## src/rtl/ahb_sram_ctrl_p.sv

```systemverilog
// AHB-Lite slave fronting NUM_BANKS single-port synchronous SRAM banks.
// Size/alignment/range-checked beats, two-cycle ERROR response, one-wait-state RAW stall.
module ahb_sram_ctrl_p #(
  parameter int unsigned DATA_W    = 32,
  parameter int unsigned ADDR_W    = 13,
  parameter int unsigned NUM_BANKS = 2
) (
  input  logic                        h_clk,
  input  logic                        h_reset_n,
  input  logic                        hsel,
  input  logic [31:0]                 haddr,
  input  logic                        hwen,
  input  logic [1:0]                  htrans,
  input  logic [2:0]                  hsize,
  input  logic [2:0]                  hburst,
  input  logic [DATA_W-1:0]           hwdata,
  input  logic                        hready_in,
  output logic                        hready_out,
  output logic [1:0]                  hresp,
  output logic [DATA_W-1:0]           hrdata,
  output logic [NUM_BANKS-1:0]        sram_cs,
  output logic                        sram_wen,
  output logic [ADDR_W-1:0]           sram_addr,
  output logic [DATA_W/8-1:0]         sram_be,
  output logic [DATA_W-1:0]           sram_wdata,
  input  logic [NUM_BANKS*DATA_W-1:0] sram_rdata
);
  localparam int unsigned BE_W   = DATA_W / 8;
  localparam int unsigned BSH    = $clog2(BE_W);
  localparam int unsigned BANK_W = (NUM_BANKS > 1) ? $clog2(NUM_BANKS) : 1;
  localparam logic [1:0] RespOkay  = 2'b00;
  localparam logic [1:0] RespError = 2'b01;

  typedef enum logic [2:0] {StIdle, StWr, StRd, StStall, StErr1, StErr2} state_e;
  state_e state_q, state_d;

  logic [ADDR_W-1:0] pend_addr_q, pend_addr_d;
  logic [BANK_W-1:0] pend_bank_q, pend_bank_d;
  logic [BE_W-1:0]   pend_be_q, pend_be_d;
  logic [BANK_W-1:0] rd_bank_q, rd_bank_d;

  logic [ADDR_W-1:0] dec_word;
  logic [BANK_W-1:0] dec_bank;
  logic [BE_W-1:0]   dec_be;
  logic              dec_legal, beat_req, beat_valid, decode;
  int unsigned       off, nbytes;

  logic unused_bits;
  assign unused_bits = ^{hburst, htrans[0], haddr};

  assign dec_word   = haddr[BSH +: ADDR_W];
  assign dec_bank   = haddr[BSH+ADDR_W +: BANK_W];
  assign beat_req   = hsel & htrans[1];
  assign beat_valid = beat_req & hready_in;

  always_comb begin
    off       = 32'(haddr[BSH-1:0]);
    nbytes    = 32'd1 << hsize;
    dec_legal = (32'(hsize) <= BSH) && ((off & (nbytes - 32'd1)) == 32'd0) &&
                (32'(dec_bank) < NUM_BANKS);
    for (int unsigned i = 0; i < BE_W; i++) begin
      dec_be[i] = dec_legal && (i >= off) && (i < off + nbytes);
    end
  end

  always_comb begin
    state_d     = state_q;
    pend_addr_d = pend_addr_q;
    pend_bank_d = pend_bank_q;
    pend_be_d   = pend_be_q;
    rd_bank_d   = rd_bank_q;
    hready_out  = 1'b1;
    hresp       = RespOkay;
    hrdata      = '0;
    sram_cs     = '0;
    sram_wen    = 1'b0;
    sram_addr   = '0;
    sram_be     = '0;
    sram_wdata  = '0;
    decode      = 1'b0;

    unique case (state_q)
      StIdle: decode = 1'b1;
      StRd: begin
        decode = 1'b1;
        for (int unsigned k = 0; k < NUM_BANKS; k++) begin
          if (rd_bank_q == BANK_W'(k)) hrdata = sram_rdata[k*DATA_W +: DATA_W];
        end
      end
      StWr: begin
        sram_cs    = NUM_BANKS'(1) << pend_bank_q;
        sram_wen   = 1'b1;
        sram_addr  = pend_addr_q;
        sram_be    = pend_be_q;
        sram_wdata = hwdata;
        // Port is busy with the write; capture the read and replay it next cycle.
        if (beat_req && !hwen && dec_legal) begin
          hready_out  = 1'b0;
          pend_addr_d = dec_word;
          pend_bank_d = dec_bank;
          pend_be_d   = dec_be;
          state_d     = StStall;
        end else begin
          decode = 1'b1;
        end
      end
      StStall: begin
        sram_cs   = NUM_BANKS'(1) << pend_bank_q;
        sram_addr = pend_addr_q;
        sram_be   = pend_be_q;
        rd_bank_d = pend_bank_q;
        state_d   = StRd;
      end
      StErr1: begin
        hready_out = 1'b0;
        hresp      = RespError;
        state_d    = StErr2;
      end
      StErr2: begin
        hresp  = RespError;
        decode = 1'b1;
      end
      default: state_d = StIdle;
    endcase

    if (decode) begin
      state_d = StIdle;
      if (beat_valid) begin
        if (!dec_legal) begin
          state_d = StErr1;
        end else if (hwen) begin
          pend_addr_d = dec_word;
          pend_bank_d = dec_bank;
          pend_be_d   = dec_be;
          state_d     = StWr;
        end else begin
          sram_cs   = NUM_BANKS'(1) << dec_bank;
          sram_addr = dec_word;
          sram_be   = dec_be;
          rd_bank_d = dec_bank;
          state_d   = StRd;
        end
      end
    end
  end

  always_ff @(posedge h_clk or negedge h_reset_n) begin
    if (!h_reset_n) begin
      state_q     <= StIdle;
      pend_addr_q <= '0;
      pend_bank_q <= '0;
      pend_be_q   <= '0;
      rd_bank_q   <= '0;
    end else begin
      state_q     <= state_d;
      pend_addr_q <= pend_addr_d;
      pend_bank_q <= pend_bank_d;
      pend_be_q   <= pend_be_d;
      rd_bank_q   <= rd_bank_d;
    end
  end
endmodule

```

## config.mk

```make
export PLATFORM = ihp-sg13g2
export DESIGN_NAME = ahb_sram_ctrl_p
export DESIGN_NICKNAME = d
export VERILOG_FILES = /design/src/rtl/ahb_sram_ctrl_p.sv
export SDC_FILE = /design/constraint.sdc
export NUM_CORES = 1
export LEC_CHECK = 0
export ABC_AREA = 0
export BUFFER_PORTS_ARGS = -buffer_cell sg13g2_buf_4
export CORE_MARGIN = 30
export CORE_UTILIZATION = 39
export CTS_BUF_LIST = sg13g2_buf_16
export DETAILED_ROUTE_END_ITERATION = 6
export PLACE_DENSITY = 0.83
export SYNTH_ARGS = -nofsm -noshare
export SYNTH_HDL_FRONTEND = slang
export SYNTH_SLANG_ARGS = --single-unit
export TNS_END_PERCENT = 1
```

## constraint.sdc

```tcl
create_clock -name h_clk -period 1.65 [get_ports h_clk]
set_clock_uncertainty 0.2 [all_clocks]
set_input_delay 0.165 -clock h_clk [delete_from_list [all_inputs] [get_ports h_clk]]
set_output_delay 0.165 -clock h_clk [all_outputs]
set_load 0.01 [all_outputs]
```

Word-level counts from Yosys, hierarchy flattened
Index checks and enable logic that the tools add are counted.
{ "word_totals": {"ff_bits": 22, "out_inout_bits": 87, "word_cells": 97} }
{ "op_classes": {"addsub": 2, "n_lt_le_gt_ge": 8, "n_eq_ne": 7, "shifts": 3, "mux": 52, "bitwise": 3, "n_reduce_logical": 17} }
{ "ops": {"columns": ["operator", "n"], "rows": [
  ["2-to-1 mux 13 bit", 11],
  ["2-to-1 mux 32 bit", 3],
  ["< comparator 1 x 32 -> 1 bit, first input constant", 2],
  ["< comparator 2 x 32 -> 1 bit, first input constant", 2],
  ["2-to-1 mux 4 bit", 11],
  ["adder 2 x 32 -> 32 bit", 1],
  ["AND 2 x 32 -> 32 bit", 1],
  ["logical NOT 32 bit", 1],
  ["left shift 1 x 3 -> 32 bit, first input constant", 1],
  ["subtractor 32 x 1 -> 32 bit, second input constant", 1],
  ["2-to-1 mux 1 bit", 14],
  ["2-to-1 mux 2 bit", 6],
  ["2-to-1 mux 3 bit", 4],
  ["one-hot mux 3 bit (4 select lines)", 1],
  ["logical AND 1 bit", 10],
  ["equality test 3 x 2 -> 1 bit, second input constant", 2],
  ["equality test 3 bit, second input constant", 2],
  [">= comparator 1 x 2 -> 1 bit, first input constant", 2],
  ["one-hot mux 1 bit (2 select lines)", 2],
  ["OR reduction 2 bit", 2],
  ["left shift 1 x 1 -> 2 bit, first input constant", 2],
  ["equality test 3 x 1 -> 1 bit, second input constant", 1],
  ["<= comparator 3 x 2 -> 1 bit, second input constant", 1],
  ["logical NOT 3 bit", 1],
  ["other kinds (7)", 8]
]} }

Longest topological paths before layout
Gate-level depths: netlist of run 1.
{ "logic_depth": {"depth_word": 13, "ltp_mapped": 7} }

Worst setup path after synthesis of run 1
Ideal clock, no wire load.
{ "synth_path": {"path_type": "input to output", "start": "input haddr[0]", "end": "output sram_addr[10]", "arrival_ps": 906, "required_ps": 1285, "path_slack_ps": 379, "path_stages": 7, "cell_sequence": "buf_8 > or3_1 > a21oi_2 > nand3_1 > buf_4 > buf_4 > o21ai_1"} }
{ "synth_via": {"elab_chain_len": 7, "elab_cells_between_ends": 9, "classes_between": "5 x mux; 1 x bitwise; 3 x reduce/logical"} }
{ "synth_lines": {"columns": ["element", "line", "text"], "rows": [
  ["from (decl)", "11", "input logic [31:0] haddr,"],
  ["AND 2 x 32 -> 32 bit *", "59", "dec_legal = (32'(hsize) <= BSH) && ((off & (nbytes - 32'd1)) == 32'd0) &&"],
  ["logical NOT 32 bit *", "59", null],
  ["logical AND 1 bit *", "59", null],
  ["logical AND 1 bit", "97", "if (beat_req && !hwen && dec_legal) begin"],
  ["2-to-1 mux 1 bit", "97", null],
  ["one-hot mux 1 bit (2 select lines)", "82", "unique case (state_q)"],
  ["2-to-1 mux 13 bit *", "126", "if (decode) begin"],
  ["to (decl)", "23", "output logic [ADDR_W-1:0] sram_addr,"]
]} }
Mark *: on every way between the ends. The rest lies on a longest branch, timed or not.

Worst setup path after layout of run 1
{ "layout_path": {"start": "register state_q[0]", "end": "output sram_addr[6]"} }
{ "layout_via": {"elab_chain_len": 7, "elab_cells_between_ends": 13, "classes_between": "4 x eq/ne; 6 x mux; 3 x reduce/logical"} }
{ "layout_lines": {"columns": ["element", "line", "text"], "rows": [
  ["from (decl)", "35", "state_e state_q, state_d;"],
  ["from (signal assigned)", "149", "state_q <= StIdle;"],
  ["from (signal assigned)", "155", "state_q <= state_d;"],
  ["equality test 3 x 1 -> 1 bit or equality test 3 x 2 -> 1 bit (tied branches)", "82", null],
  ["OR reduction 2 bit (no source line)", null, null],
  ["2-to-1 mux 13 bit", "82", null],
  ["2-to-1 mux 13 bit", "131", "end else if (hwen) begin"],
  ["2-to-1 mux 13 bit", "129", "if (!dec_legal) begin"],
  ["2-to-1 mux 13 bit", "128", "if (beat_valid) begin"],
  ["2-to-1 mux 13 bit *", "126", null]
]} }
Marks and branches as above.

==> results of run 1 <==
## flip-flops by register name (all words and copies together), names as in the netlist
register,cells
rd_bank_q,1
state_q,3
pend_addr_q,13
pend_be_q,4
pend_bank_q,1
## power by group through the flow
stage,clock [mW],sequential [mW],combinational (mW)
floorplan,0,1.11,0.713
global placement,0,1.14,1.40
detailed placement,0,1.15,1.44
CTS,0.604,1.15,1.44
global route,0.622,1.17,1.56
finish,0.598,1.14,1.44
## cells in the mapped netlist
cell,count
and2_1,38
nor2_1,38
a21oi_1,35
nor2b_1,33
dfrbpq_1,22
mux2_1,21
nand2_1,20
o21ai_1,20
buf_1,17
inv_1,17
a21o_1,5
nand2b_1,4
buf_4,3
nor3_1,2
nor4_1,2
or2_1,2
a21oi_2,1
and3_1,1
buf_16,1
buf_8,1
nand3_1,1
nand3b_1,1
or3_1,1
or4_1,1
tielo,1
xor2_1,1
## area by class of cell
type                            instances  area (um2)  share of cell area, %
Multi-Input combinational cell        227        2200                   32.1
Timing Repair Buffer                  238        3230                   47.2
Tie cell                                1        7.26                  0.106
Clock buffer                            5         227                   3.31
Sequential cell                        22        1080                   15.7
Clock inverter                          2        10.9                  0.159
Inverter                               17        92.5                   1.35
## per-layer routing
metal	vias to the layer above	track usage, %
Metal5	-	0
Metal4	0	0
Metal3	39	13.2
Metal2	1130	20.0
Metal1	1393	-
## metrics by stage
step | hold WS (ns) | worst slack (ns) | instance area, um2 | utilization (%)
after floorplan | 0.0620 | 0.379 | 3610 | -
after global placement | 0.108 | 0.180 | 6590 | 73.0
after detailed placement | 0.111 | 0.154 | 6590 | 73.0
after CTS | 0.0232 | 0.0714 | 6830 | 75.7
after global routing | 0.0261 | 0.00519 | 6850 | 75.8
final | 0.0297 | 0.150 | 6850 | 75.8
## logic make-up (layout without fill, tap and decap cells)
| logic type | Yosys count | in the layout | share of synthesized area [%] |
|---|---|---|---|
| other | 1 | 1 | 0.201 |
| flip-flops | 22 | 22 | 29.9 |
| AND/OR/NAND/NOR | 144 | 144 | 33.9 |
| multiplexers | 21 | 21 | 10.6 |
| AO/OA/AOI/OAI | 61 | 61 | 16.0 |
| buffers and inverters | 39 | 262 | 9.10 |
| XOR/XNOR | 1 | 1 | 0.402 |
## worst max path at each step
stage	startpoint	endpoint	slack, ns
finish	state_q[0]$_DFF_PN0_	sram_addr[6]	0.15
global route	state_q[0]$_DFF_PN0_	sram_addr[1]	0.005
CTS	state_q[1]$_DFF_PN0_	sram_addr[2]	0.07
detailed placement	haddr[0]	sram_addr[2]	0.15
global placement	haddr[0]	sram_addr[1]	0.18
floorplan	haddr[0]	sram_addr[10]	0.38
## what timing repair did
item / in CTS / in global routing
endpoints found under the setup margin: 0 / 7
gates resized for setup: 0 / 4
hold endpoints to repair: 0 / 0
setup buffers: 0 / 0
==> results.toml, run 1 <==
[critical_path]
crit_path_start_kind = "flop"
crit_required_ns = 1.28
crit_arrival_ns = 1.13
rr_worst_depth = 5
crit_path_top_delay_cell = "nor2b_1"
path_buf_inv = 2
critPathCaptureType = "primary output"
rrSetupSlack_ns = 0.29
r2r_end = "pend_addr_q[2]$_DFFE_PN0P_"
path_max_fanout = 8
cp.depth = 5
cp_top_family = "simple AND/OR/NAND/NOR gates"
critical_path.max_stage_delay_ns = 0.29
reg2reg_from = "state_q[0]$_DFF_PN0_"
path_cells = "nor2b_1 > buf_1 > nand2_1 > o21ai_1 > buf_4"
worst-setup-path-type = "reg2out"

[timing]
tightest_slew_ns = 0.268
setup_violations = 0
slew_violations = 0
period_share_pct = 90.9
fmax_ghz = 0.667
tns_ns = 0
relSlewSlack_pct = 89.3
drv_fanout = 0
period_minus_slack_ns = 1.50
hold_violations = 0
rsz0062_at_grt = "false"

[clock_tree]
tritoncts.num_buffers = 5
clock_path_buffers = 2
clk_latency_ns = 0.13
path_clk_slew_ns = 0.02
postCtsHoldBufs = 0
clk_root_buffer_cell = "buf_16"
htree_levels = 2
clkSinkCount = 22
cts_tree = "built"

[grt]
grt_use_total_pct = 8.12
grt_pass1_vias = 2464
grt_pass1_wl_um = 20800
grt_max_degree = 9
grt-ovfl-total = 0
antenna_found_initial = 0

[routing]
top_layer = "Metal4"
via_per_inst = 5.00
post_drt_wl_per_cell_um = 30.6
drt.antenna.violating_nets = 0
wl_metal4_um = 168
drt-total-wl_um = 15700
drtIter0Drc = 109
drc = 0
dr.pass1.iters = 4
via_count = 2562
metal2_length_um = 8330
metal3RoutedLength_um = 7170

[final_layout]
nets = 653
final_common_cell = "buf_4"
num_antenna_cells = 0
layout-drive-gt1-share_pct = 42.0
fin_cells = 512
layout_common_cells = "buf_4, nor2_1, and2_1"
fillerInstances = 442
syn_to_final_growth_pct = 89.8

[power_and_ir_drop]
power.density_mw_per_mm2 = 464
swShare_pct = 28.2
p_int_mw = 2.28
clkPwrFrac_pct = 18.8
p_leak_nw = 208
switching_power_uw = 898
peakVddDrop_uv = 4740
power_mw = 3.18
pwr-share-comb_pct = 45.2
pwr-share-seq_pct = 36.0

[hold_path]
min-delay-start = "haddr[12]"
hold_end = "pend_addr_q[10]$_DFFE_PN0P_"
min_path_cells = 2
hold_class = "in2reg"

[place]
dp_hpwl_um = 14500
io_buffers = 206
dpl.cell_count = 505
gp_congestion = 0.642

[yosys]
netlist_instances = 289
syn_nets = 430
yosys_warnings = 1
synth-seq-cells = 22
avgSynthCellArea_um2 = 12.5
ys_types = 26
syn_area_mm2 = 0.00361
netlist.area_leader.share_pct = 29.9
yosysTopAreaCell = "dfrbpq_1"
synthTopCellsByArea = "dfrbpq_1, mux2_1, and2_1"
ys_seq_area_share_pct = 29.9

[floorplan]
die_h_um = 156
core.rowCount = 25
coreArea_mm2 = 0.00903
tap-cell-count = 0
start_util_pct = 40.0
die-area_mm2 = 0.0244
ios = 228
die_w_um = 156

[run_status]
status = "complete, no violations"

[flow_run]
drv_cap = 0
Note: power is estimated with default switching activity, not from simulation.
==> inputs of run 2 (changes only) <==
--- a/config.mk
+++ b/config.mk
@@ -7,6 +7,7 @@
 export LEC_CHECK = 0
 export ABC_AREA = 0
 export BUFFER_PORTS_ARGS = -buffer_cell sg13g2_buf_4
+export CORE_ASPECT_RATIO = 1.1
 export CORE_MARGIN = 30
 export CORE_UTILIZATION = 39
 export CTS_BUF_LIST = sg13g2_buf_16
==> run 2 against run 1 <==
Hold slack lost 0.0020 ns. Wire length hardly changed. Count of clock-buffer cells in the layout unchanged. First-iteration DRC count fell by 32%. Sequential power is essentially flat. Utilization rose by 0.70 points. Via count grew 1.4%. Global-route usage rose by 0.25 points. Clock power up 0.8%.
==> results.toml, run 2 (same netlist as run 1, synthesis figures left out) <==
[run_status]
status = "complete, no violations"

[routing]
via_per_inst = 5.04
via_count = 2597
drt.antenna.violating_nets = 0
dr.pass1.iters = 4
drtIter0Drc = 74
drc = 0
drt-total-wl_um = 15700
post_drt_wl_per_cell_um = 30.4

[grt]
grt_max_degree = 9
grt_use_total_pct = 8.38
grt-ovfl-total = 0
antenna_found_initial = 0
grt_pass1_vias = 2599
grt_pass1_wl_um = 21800

[final_layout]
syn_to_final_growth_pct = 90.2
nets = 656
layout-drive-gt1-share_pct = 41.9
num_antenna_cells = 0
largest_reg_flops = 13
final_common_cell = "buf_4"
layout_common_cells = "buf_4, nor2_1, and2_1"
largest-register = "pend_addr_q"
top_regs = "pend_addr_q x13, pend_be_q x4, state_q x3"

[clock_tree]
clk_latency_ns = 0.13
cts_tree = "built"
htree_levels = 2
tritoncts.num_buffers = 5
cts_resized = 0
postCtsHoldBufs = 0
clk_root_buffer_cell = "buf_16"
clkSinkCount = 22
clock_path_buffers = 2
path_clk_slew_ns = 0.02
postCtsSetupBuffers = 0

[critical_path]
crit_arrival_ns = 1.17
critPathCaptureType = "primary output"
rrSetupSlack_ns = 0.17
path_cells = "nand3b_1 > a21oi_1 > nand3_1 > buf_2 > o21ai_1 > buf_4"
path_max_fanout = 8
critical_path.max_stage_delay_ns = 0.22
rr_worst_depth = 5
crit_path_top_delay_cell = "dfrbpq_1"
crit_required_ns = 1.28
crit_path_start_kind = "flop"
worst-setup-path-type = "reg2out"

[power_and_ir_drop]
clkPwrFrac_pct = 18.9
switching_power_uw = 904
p_leak_nw = 204
power_mw = 3.19
pwr-share-seq_pct = 35.8
pwr-share-comb_pct = 45.3
p_int_mw = 2.28
swShare_pct = 28.4
power.density_mw_per_mm2 = 465
peakVddDrop_uv = 6280

[floorplan]
die_w_um = 152
die-area_mm2 = 0.0244
die_h_um = 161
ios = 228
start_util_pct = 40.2
core.rowCount = 26
tap-cell-count = 0
coreArea_mm2 = 0.00896

[timing]
drv_fanout = 0
period_minus_slack_ns = 1.53
setup_violations = 0
relSlewSlack_pct = 87.3
tns_ns = 0
fmax_ghz = 0.652
period_share_pct = 93.0
rsz0062_at_grt = "false"
slew_violations = 0
tightest_slew_ns = 0.318
hold_violations = 0

[hold_path]
hold_class = "in2async"

[flow_run]
drv_cap = 0

[place]
io_buffers = 206
dp_hpwl_um = 14400
gp_congestion = 0.645
[run 2: cell count changes in the layout (fill, tap and decap cells not counted), sizes merged]
| cell | change |
|---|---|
| buf | +3 |
[run 2: path summary, 6_finish.rpt]
kind	endpoint	startpoint
max in group asynchronous	pend_addr_q[8]$_DFFE_PN0P_	h_reset_n
worst min register to register	pend_be_q[0]$_DFFE_PN0P_	pend_be_q[0]$_DFFE_PN0P_
worst max register to register	pend_addr_q[6]$_DFFE_PN0P_	state_q[0]$_DFF_PN0_
worst max-delay path	sram_addr[11]	state_q[1]$_DFF_PN0_
min in group h_clk	pend_addr_q[12]$_DFFE_PN0P_	haddr[14]
worst min-delay path	pend_addr_q[0]$_DFFE_PN0P_	h_reset_n
[run 2: layout make-up]
cell class	instances	area [um2]
multi-input combinational	227	2190
clock inverter	2	10.9
tie	1	7.26
clock buffer	5	227
timing repair buffer	241	3250
fill	424	2100
sequential	22	1080
inverter	17	92.5
[run 2: metal layers]
metal	wire length [um]	vias to the layer above	track usage [%]
Metal5	0	-	0
Metal4	228	0	0.0926
Metal3	7300	36	14.1
Metal2	8130	1162	20.0
Metal1	-	1399	-
[run 2: power by group through the flow]
stage	Sequential, mW	Clock, mW	Combinational (mW)
2_1_floorplan	1.11	0	0.713
3_3_place_gp	1.14	0	1.40
3_5_place_dp	1.14	0	1.45
4_1_cts	1.14	0.608	1.45
5_1_grt	1.16	0.620	1.57
6_report	1.14	0.603	1.44
[run 2: through the flow]
step                      area (um2)  util, %  instances  hold slack [ns]  setup slack [ns]
after floorplan                 3610        -        289           0.0620             0.379
after global placement          6620     73.8        508            0.108             0.188
after detailed placement        6620     73.8        508            0.111             0.165
after CTS                       6860     76.5        515           0.0207            0.0578
after global routing            6860     76.5        515           0.0256            0.0176
final                           6860     76.5        515           0.0278             0.116
[run 2: critical path, delay by kind of cell (launching register included)]
family | cells | cell delay (ns)
flops | 1 | 0.22
simple gates | 2 | 0.27
buf+inv | 2 | 0.29
compound gates | 2 | 0.26
==> inputs of run 3 (changes only) <==
--- a/config.mk
+++ b/config.mk
@@ -9,10 +9,11 @@
 export BUFFER_PORTS_ARGS = -buffer_cell sg13g2_buf_4
 export CORE_ASPECT_RATIO = 1.1
 export CORE_MARGIN = 30
-export CORE_UTILIZATION = 39
+export CORE_UTILIZATION = 35
 export CTS_BUF_LIST = sg13g2_buf_16
 export DETAILED_ROUTE_END_ITERATION = 6
-export PLACE_DENSITY = 0.83
+export GPL_ROUTABILITY_DRIVEN = 0
+export PLACE_DENSITY = 0.78
 export SYNTH_ARGS = -nofsm -noshare
 export SYNTH_HDL_FRONTEND = slang
 export SYNTH_SLANG_ARGS = --single-unit
==> constraint.sdc (replaced) <==
create_clock -name h_clk -period 1.27 [get_ports h_clk]
set_clock_uncertainty 0.2 [all_clocks]
set_input_delay 0.127 -clock h_clk [delete_from_list [all_inputs] [get_ports h_clk]]
set_output_delay 0.127 -clock h_clk [all_outputs]
set_load 0.01 [all_outputs]
==> run 3 against run 2 <==
The flow now finishes with violations (negative setup slack). Final area is 7.6% higher. Flip-flop and latch count stayed put. Via count is 3.6% higher. Global-route usage is 0.36 points lower. Cell count is 5.8% higher. Sequential share of layout area is 1.0 points lower. Clock power is 31% higher. Largest power group unchanged. Largest cell class unchanged. Critical endpoint unchanged.
==> results.toml, run 3 (same netlist as run 1, synthesis figures left out) <==
[place]
dp_slack_ns = -0.0356
io_buffers = 206
place_area_mm2 = 0.00681
dp_hpwl_um = 14200
dpl.cell_count = 520

[clock_tree]
clk_latency_ns = 0.13
clk_root_buffer_cell = "buf_16"
cts_tree = "built"
tritoncts.num_buffers = 5
htree_levels = 2
path_clk_slew_ns = 0.02
clkSinkCount = 22
clock_path_buffers = 2

[floorplan]
start_util_pct = 35.3
coreArea_mm2 = 0.0102
tap-cell-count = 0
ios = 228
die-area_mm2 = 0.0261
core.rowCount = 28
die_h_um = 166
die_w_um = 157

[final_layout]
layout-drive-gt1-share_pct = 45.3
largest-register = "pend_addr_q"
syn_to_final_growth_pct = 105
num_antenna_cells = 0
fin_area_mm2 = 0.00738
final_common_cell = "buf_4"
layout_common_cells = "buf_4, and2_1, nor2_1"
multiInputGateArea_mm2 = 0.00221
largest_reg_flops = 13
fillerInstances = 507
top_regs = "pend_addr_q x13, pend_be_q x4, state_q x3"
fin_cells = 545
seq_area_mm2 = 0.00109
nets = 686

[critical_path]
path_cells = "or2_1 > a21oi_2 > nand3_1 > buf_4 > buf_8 > o21ai_1 > buf_4"
critPathCaptureType = "primary output"
crit_path_top_delay_cell = "dfrbpq_2"
path_buf_inv = 3
worst-setup-path-type = "reg2out"
critical_path.max_stage_delay_ns = 0.19
crit_arrival_ns = 1.07
cp_common_cell = "buf_4"
cp_top_family = "buffers and inverters"
crit_required_ns = 0.94
path_max_fanout = 6
crit_path_start_kind = "flop"

[routing]
drtIter0Drc = 132
metal3RoutedLength_um = 6800
via_per_inst = 4.94
via_count = 2690
wl_metal4_um = 242
drt-total-wl_um = 16000
dr.pass1.iters = 4
post_drt_wl_per_cell_um = 29.3
drt.antenna.violating_nets = 0
metal2_length_um = 8920
drc = 0

[timing]
whs_ns = 0.0636
final.setup.worst_slack_ns = -0.126
tightest_slew_ns = 0.177
drv_fanout = 0
period_share_pct = 110
slew_violations = 0
hold_violations = 0
setup_violations = 84
period_minus_slack_ns = 1.40
rsz0062_at_grt = "true"
fmax_ghz = 0.716
relSlewSlack_pct = 92.9

[hold_path]
hold_class = "in2reg"

[grt]
grt-ovfl-total = 0
grt_use_total_pct = 8.02
grt_pass1_wl_um = 22500
antenna_found_initial = 0
grt_max_degree = 9
grt_pass1_vias = 2726

[power_and_ir_drop]
power.density_mw_per_mm2 = 590
peakVddDrop_uv = 8160
p_leak_nw = 258

[flow_run]
drv_cap = 0

[run_status]
status = "complete, but fails checks"
violations = "negative setup slack"
==> run 3: changes by cell type in the layout (fill, tap and decap cells not counted), sizes merged <==
cell | previous run | this run
buf | 246 | 261
dlygate4sd3 | 0 | 15
==> run 3: report_power, final <==
part           internal (mW)  switching [mW]
clock network          0.577           0.213
registers               1.37           0.120
logic                   1.19           0.887
==> run 3: cell type report <==
class                   instances  area share (%)
multi-input cells             227            29.9
inverters                      17            1.25
repair buffers                271            50.8
flip-flops and latches         22            14.7
clock buffers                   5            3.07
clock inverters                 2           0.147
tie cells                       1          0.0983
==> run 3: worst reg2reg max path: cells and delay by family, from the launching register on <==
kind,cells,stage delay [ns]
buffers and inverters,2,0.28
muxes,2,0.33
AOI/OAI and AO/OA,1,0.17
DFF,1,0.19
and+or+nand+nor,1,0.05
==> run 3: per-layer routing <==
metal / part of all wire (%) / track usage [%] / vias to the layer above
Metal1: - / - / 1460
Metal2: 56 / 20.8 / 1187
Metal3: 43 / 12.1 / 39
Metal4: 1.5 / 0 / 4
Metal5: 0.056 / 0 / -
==> run 3: timing repair <==
action / 4_1_cts / 5_1_grt
hold buffers: 15 / 0
endpoints found under the hold margin: 18 / 0
gates resized for setup: 16 / 3
setup buffers: 3 / 0
setup endpoints to repair: 90 / 100
pin swaps: 4 / 2
==> run 3: final timing paths <==
check,depth (start not counted),end,slack (ns),startpoint
worst max-delay path,7,sram_addr[11],-0.13,state_q[0]$_DFF_PN0_
worst min-delay path,3,pend_be_q[1]$_DFFE_PN0P_,0.06,hsize[2]
worst max register to register,6,pend_addr_q[6]$_DFFE_PN0P_,-0.05,state_q[0]$_DFF_PN0_
worst min register to register,1,pend_addr_q[11]$_DFFE_PN0P_,0.11,pend_addr_q[11]$_DFFE_PN0P_
max in group asynchronous,3,state_q[1]$_DFF_PN0_,0.27,h_reset_n
min in group asynchronous,2,pend_addr_q[5]$_DFFE_PN0P_,0.38,h_reset_n
==> run 3: through the flow <==
step	util, %	total power [mW]	TNS, ns
floorplan	-	2.37	0
global placement	66.7	3.41	-0.0355
detailed placement	66.7	3.47	-0.625
CTS	72.2	4.38	-4.32
global route	72.3	4.61	-10.92
finish	72.3	4.36	-3.67
